<file path="src/rtl/reg_word_packer_pkg.sv">
// Shared types and sizing for the 256-bit register-store word packer.
// Block geometry, counter widths and the packer FSM state encoding.
package reg_word_packer_pkg;

  localparam int unsigned WORD_W    = 32;
  localparam int unsigned NUM_WORDS = 8;
  localparam int unsigned BLOCK_W   = 256;
  localparam int unsigned COUNT_W   = 8;

  typedef enum logic [1:0] {
    StFill,
    StWrite,
    StRead,
    StCheck
  } state_e;

endpackage

</file>
<file path="src/rtl/reg_word_packer_if.sv">
// Word-stream and register-store signals of the packer, bundled with modports.
// master = upstream feeder / register store / controller; slave = the packer.
interface reg_word_packer_if;

  logic                                        inValid;
  logic                                        inReady;
  logic [reg_word_packer_pkg::WORD_W-1:0]      inData;
  logic                                        inLast;
  logic                                        regEN;
  logic                                        regRW;
  logic [reg_word_packer_pkg::BLOCK_W-1:0]     regWrite;
  logic [reg_word_packer_pkg::BLOCK_W-1:0]     regBus;
  logic                                        done;
  logic                                        mismatch;
  logic [reg_word_packer_pkg::COUNT_W-1:0]     blockCount;

  modport master (
    output inValid,
    output inData,
    output inLast,
    output regBus,
    input  inReady,
    input  regEN,
    input  regRW,
    input  regWrite,
    input  done,
    input  mismatch,
    input  blockCount
  );

  modport slave (
    input  inValid,
    input  inData,
    input  inLast,
    input  regBus,
    output inReady,
    output regEN,
    output regRW,
    output regWrite,
    output done,
    output mismatch,
    output blockCount
  );

endinterface

</file>
<file path="src/rtl/reg_word_packer.sv">
// Packs up to NUM_WORDS upstream words into one block, writes it to the register
// store, reads it back and flags any read-back mismatch.
module reg_word_packer #(
  parameter int unsigned WORD_W    = 32,
  parameter int unsigned NUM_WORDS = 8
) (
  input  logic              clk,
  input  logic              rst_n,
  reg_word_packer_if.slave  bus
);

  import reg_word_packer_pkg::*;

  localparam int unsigned CntW = $clog2(NUM_WORDS);
  localparam logic [CntW-1:0] LastIdx = CntW'(NUM_WORDS - 1);

  state_e               state_q, state_d;
  logic [BLOCK_W-1:0]   block_q, block_d;
  logic [CntW-1:0]      word_cnt_q, word_cnt_d;
  logic [COUNT_W-1:0]   block_count_q, block_count_d;

  logic ready;
  logic accept;
  logic commit;

  // Ready is gated by reset so nothing is handshaked while the block is held.
  assign ready  = (state_q == StFill) && rst_n;
  assign accept = bus.inValid && ready;
  assign commit = accept && (bus.inLast || (word_cnt_q == LastIdx));

  // State register.
  always_ff @(posedge clk) begin
    if (!rst_n) begin
      state_q <= StFill;
    end else begin
      state_q <= state_d;
    end
  end

  // Next-state logic.
  always_comb begin
    state_d = state_q;
    unique case (state_q)
      StFill:  if (commit) state_d = StWrite;
      StWrite: state_d = StRead;
      StRead:  state_d = StCheck;
      StCheck: state_d = StFill;
      default: state_d = StFill;
    endcase
  end

  // Outputs decoded from the current state.
  always_comb begin
    bus.inReady    = ready;
    bus.regEN      = (state_q == StWrite) || (state_q == StRead);
    bus.regRW      = (state_q != StWrite);
    bus.regWrite   = block_q;
    bus.done       = (state_q == StCheck);
    bus.mismatch   = (state_q == StCheck) && (bus.regBus != block_q);
    bus.blockCount = block_count_q;
  end

  // Lane insert: accepted word lands at its arrival slot; CHECK clears for the next block.
  always_comb begin
    block_d    = block_q;
    word_cnt_d = word_cnt_q;
    if (accept) begin
      block_d[word_cnt_q*WORD_W +: WORD_W] = bus.inData;
      word_cnt_d = word_cnt_q + 1'b1;
    end else if (state_q == StCheck) begin
      block_d    = '0;
      word_cnt_d = '0;
    end
  end

  // Completed-block counter wraps silently.
  always_comb begin
    block_count_d = block_count_q;
    if (state_q == StCheck) begin
      block_count_d = block_count_q + 1'b1;
    end
  end

  always_ff @(posedge clk) begin
    if (!rst_n) begin
      block_q       <= '0;
      word_cnt_q    <= '0;
      block_count_q <= '0;
    end else begin
      block_q       <= block_d;
      word_cnt_q    <= word_cnt_d;
      block_count_q <= block_count_d;
    end
  end

endmodule

</file>
<file path="src/flat_wrapper.sv">
// flat-port wrapper written by rule: the top's interface ports become plain ports
module reg_word_packer_flat import reg_word_packer_pkg::*;
#(
  parameter int unsigned WORD_W    = 32,
  parameter int unsigned NUM_WORDS = 8
)
  (clk, rst_n, bus_inValid, bus_inData, bus_inLast, bus_regBus, bus_inReady, bus_regEN, bus_regRW, bus_regWrite, bus_done, bus_mismatch, bus_blockCount);
  reg_word_packer_if bus_i ();
  input  logic clk;
  input  logic rst_n;
  input wire logic [$bits(bus_i.inValid)-1:0] bus_inValid;
  input wire logic [$bits(bus_i.inData)-1:0] bus_inData;
  input wire logic [$bits(bus_i.inLast)-1:0] bus_inLast;
  input wire logic [$bits(bus_i.regBus)-1:0] bus_regBus;
  output wire logic [$bits(bus_i.inReady)-1:0] bus_inReady;
  output wire logic [$bits(bus_i.regEN)-1:0] bus_regEN;
  output wire logic [$bits(bus_i.regRW)-1:0] bus_regRW;
  output wire logic [$bits(bus_i.regWrite)-1:0] bus_regWrite;
  output wire logic [$bits(bus_i.done)-1:0] bus_done;
  output wire logic [$bits(bus_i.mismatch)-1:0] bus_mismatch;
  output wire logic [$bits(bus_i.blockCount)-1:0] bus_blockCount;
  assign bus_i.inValid = bus_inValid;
  assign bus_i.inData = bus_inData;
  assign bus_i.inLast = bus_inLast;
  assign bus_i.regBus = bus_regBus;
  assign bus_inReady = bus_i.inReady;
  assign bus_regEN = bus_i.regEN;
  assign bus_regRW = bus_i.regRW;
  assign bus_regWrite = bus_i.regWrite;
  assign bus_done = bus_i.done;
  assign bus_mismatch = bus_i.mismatch;
  assign bus_blockCount = bus_i.blockCount;
  reg_word_packer #(.WORD_W(WORD_W), .NUM_WORDS(NUM_WORDS)) u_core (.clk(clk), .rst_n(rst_n), .bus(bus_i));
endmodule
</file>
<file path="config.mk">
export PLATFORM = asap7
export DESIGN_NAME = reg_word_packer_flat
export DESIGN_NICKNAME = d
export VERILOG_FILES = /design/src/rtl/reg_word_packer_pkg.sv /design/src/rtl/reg_word_packer_if.sv /design/src/rtl/reg_word_packer.sv /design/src/flat_wrapper.sv
export SDC_FILE = /design/constraint.sdc
export NUM_CORES = 1
export LEC_CHECK = 0
export BUFFER_PORTS_ARGS = -buffer_cell BUFx2_ASAP7_75t_R
export CAP_MARGIN = 20
export CELL_PAD_IN_SITES_DETAIL_PLACEMENT = 1
export CELL_PAD_IN_SITES_GLOBAL_PLACEMENT = 2
export CORE_MARGIN = 1
export CORE_UTILIZATION = 35
export CORNER = WC
export CTS_BUF_LIST = BUFx8_ASAP7_75t_R BUFx16f_ASAP7_75t_R
export CTS_CLUSTER_SIZE = 30
export DETAILED_ROUTE_END_ITERATION = 16
export GPL_TIMING_DRIVEN = 1
export MAX_ROUTING_LAYER = M5
export PLACE_DENSITY_LB_ADDON = 0.15
export RECOVER_POWER = 25
export SETUP_SLACK_MARGIN = 2.0
export SYNTH_ARGS = -nofsm -noshare
export SYNTH_HDL_FRONTEND = slang
export SYNTH_SLANG_ARGS = --single-unit
</file>
<file path="constraint.sdc">
# times in ps, capacitances in fF
create_clock -name clk -period 1380 [get_ports clk]
set_input_delay 276 -clock clk [delete_from_list [all_inputs] [get_ports clk]]
set_output_delay 276 -clock clk [all_outputs]
set_load 1 [all_outputs]
</file>
==> summary.md <==
| Metric | Value |
|---|---|
| Status | finished with violations |
| Failing checks | max-slew violations |
| Clock slew at reported path FFs | 23 ps |
| Post-CTS setup buffers | 0 |
| R2R setup slack | 594 ps |
| Max Cap Viol | 0 |
| Combinational family with the most area after synthesis | simple AND/OR/NAND/NOR gates |
| Setup_tns | 0 ps |
| GR Util All Layers | 19.68% |
| Largest buffer count on any clock path | 3 |
| FP Rows | 91 |
| Clock root cell | BUFx8 |
| # resized after CTS | 0 |
| Hold Violations, Final | 0 |
| Syn_area_per_cell | 0.1284 um2 |
| Yosys top cell by area | DFFHQNx1 |
| Crit start category | input port |
| Vias | 18,370 |
| Drt first pass iters | 5 |
| GRT overflow | 0 |
| Pwr Total | 0.3894 mW |
| Critical Path Sink Type | output port |
| Die width | 26.75 um |
| RSZ-0062 raised after global routing | false |
| # setup viols final | 0 |
| Synth warn | 1 |
| Peak supply drop | 0.6698 mV |
| Synth Register Bits | 269 |
| Synth Flop Type | DFFHQNx1 |
| Commonest cells post-synth | 283 x INVx1, 269 x DFFHQNx1, 258 x XNOR2x2 |
| Max-slew violation count | 177 |
| Clock tree from TritonCTS | done |
| Core area | 606.3 um2 |
| Async set-reset flop share out of synthesis | 0% |
| Largest net degree at the start of global routing | 86 |
| RD Place Congestion | 0.6525 |
| Worst setup path class | in -> out |
| First-pass GRT wire length | 12,270 um |
| RR Endpoint | u_core.bus.regWrite[159] |
| Die area | 715.7 um2 |
| Synth top area share | 36.58% |
| Hold Crit Depth | 2 |
| Top-count cell post-synth | INVx1 |
| Top cells by area, synth | DFFHQNx1 37%, XNOR2x2 19%, AND2x2 10%, INVx1 5.8%, AO22x1 5.1% |
| CP max FO | 1 |
| Total power per unit cell area | 1493 nW/um2 |
| Worst R2R Path Depth | 6 |
| H-tree depth | 1 |
| Final Cycle Share | 72.04% |
| Worst Hold End | u_core.bus.blockCount[5] |
| Remaining DRCs | 0 |
| Fmax achieved | 1006 MHz |
| Number of unique standard cell types used by synthesis | 26 |
| Initial core utilization | 35.37% |
| Vias in the first global route | 16,570 |
| DR iter-0 viols | 300 |
| Worst R2R Start | u_core.word_cnt_q[2] |
| Share of layout cells above drive strength 1 | 52.37% |
| Post-synthesis cell area | 214.5 um2 |
| Compound-Gate Fraction of Synth Area | 13.41% |
| Worst Skew | 10.89 ps |
| Sequential area share after synthesis | 36.58% |
| Lkg Pwr | 3700 nW |
| Hold Crit Class | reg -> reg |
| Area delta synth->final | 21.59% |
| Simple-gate share of the synthesized area | 21.12% |
| # nets final | 2,456 |
| CTS buffer count | 18 |
| I/O pins | 561 |
| Worst-skew pair later-pin latency | 125 ps |
| XOR/XNOR Fraction of Synth Area | 19.37% |
| CTS Hold Buffers Added | 0 |
| I/O Buffers | 560 |
| Mapped Cells | 1,670 |
| CP required | 1104 ps |
| Detailed-route wire length per cell | 3.983 um |
| Worst-margin pin slew | 512.6 ps |
| Critical Path AT | 718 ps |
| Worst slew margin | -60.18% |
| Via density | 7.792 |
| Antenna viol nets, final | 0 |
| Clock sinks | 269 |
| Post-synthesis adder-cell area fraction | 0% |
| Die height | 26.75 um |
| Hpwl dp | 7044 um |
| Antenna Cells | 0 |
| Min-delay src | u_core.bus.blockCount[5] |
| Syn_nets | 1,962 |
| Final min period | 994.1 ps |
| Post-Route WL | 9388 um |
## cells in the final DEF (no fill, tap or decap), types with 5 or more instances in the layout
| cell | netlist | layout |
|---|---|---|
| BUFx8 | 0 | 5 |
| XNOR2x2 | 258 | 258 |
| OR5x1 | 33 | 33 |
| INVx1 | 283 | 286 |
| OR4x1 | 43 | 43 |
| AO22x1 | 84 | 84 |
| AO21x1 | 113 | 113 |
| DFFHQNx1 | 269 | 268 |
| BUFx2 | 95 | 574 |
| AND2x2 | 250 | 250 |
| OR3x1 | 17 | 17 |
| BUFx16f | 0 | 17 |
| AND2x4 | 11 | 11 |
| NAND2x1 | 7 | 7 |
| OA21x2 | 5 | 5 |
| AO32x1 | 59 | 59 |
| AND3x1 | 115 | 115 |
| OR2x2 | 6 | 6 |
## metrics by stage
step | cell area, um2 | hold slack [ps] | util, % | setup slack (ps) | std cells
floorplan | 214.5 | 98.90 | - | 503.4 | 1670
global route | 260.8 | 107.9 | 43.01 | 383.0 | 2357
global placement | 254.1 | 102.4 | 41.90 | 387.8 | 2326
detailed placement | 254.1 | 103.8 | 41.90 | 388.0 | 2326
finish | 260.8 | 104.2 | 43.01 | 385.9 | 2357
CTS | 260.9 | 104.7 | 43.03 | 387.3 | 2357
## per-layer routing
layer / up-vias / GRT usage, % / wire [um]
M7: - / - / 0
M6: 0 / - / 0
M5: 0 / 5.211 / 575
M4: 370 / 5.503 / 960
M3: 1343 / 28.85 / 4103
M2: 10240 / 34.65 / 3749
M1: 6414 / - / -
## where the power goes
part	switching [mW]	internal, mW	total, mW	leakage, nW
registers	0.00169	0.185	0.187	678
clock network	0.0695	0.0769	0.147	143
logic	0.0249	0.0276	0.0554	2880
total	0.0961	0.290	0.389	3700
## kinds of logic (layout without fill, tap and decap cells)
family,Yosys count,after routing
flip-flops,269,269
AND/OR/NAND/NOR,491,491
AO/OA/AOI/OAI,265,265
XOR/XNOR,259,259
buffers and inverters,386,891
## flip-flops by register name, summed over array words and instances (netlist names)
name	cells
u_core.state_q	2
u_core.bus.regWrite	256
u_core.word_cnt_q	3
u_core.bus.blockCount	8
## worst max-delay path by stage
stage                                from  depth (start not counted)           end
after global routing      bus_regBus[191]                          8  bus_mismatch
after detailed placement  bus_regBus[249]                          8  bus_mismatch
after global placement    bus_regBus[249]                          8  bus_mismatch
final                     bus_regBus[242]                          8  bus_mismatch
after CTS                 bus_regBus[249]                          8  bus_mismatch
after floorplan           bus_regBus[194]                          6  bus_mismatch
## cell type report
cell class                 instances  area, um2
fill                            4017      345.6
multi-input combinational       1015      115.6
sequential                       269      78.46
timing repair buffer             577      42.17
inverter                         283      12.39
clock buffer                      22      6.328
tap                              182      5.307
clock inverter                     9     0.5103
## critical path: stages
cell	delay (ps)
BUFx2	22
XNOR2x2	52
OR4x1	66
OR5x1	76
OR4x1	72
OR4x1	74
OA21x2	41
BUFx2	37
Power figures use the tool's default switching activity.
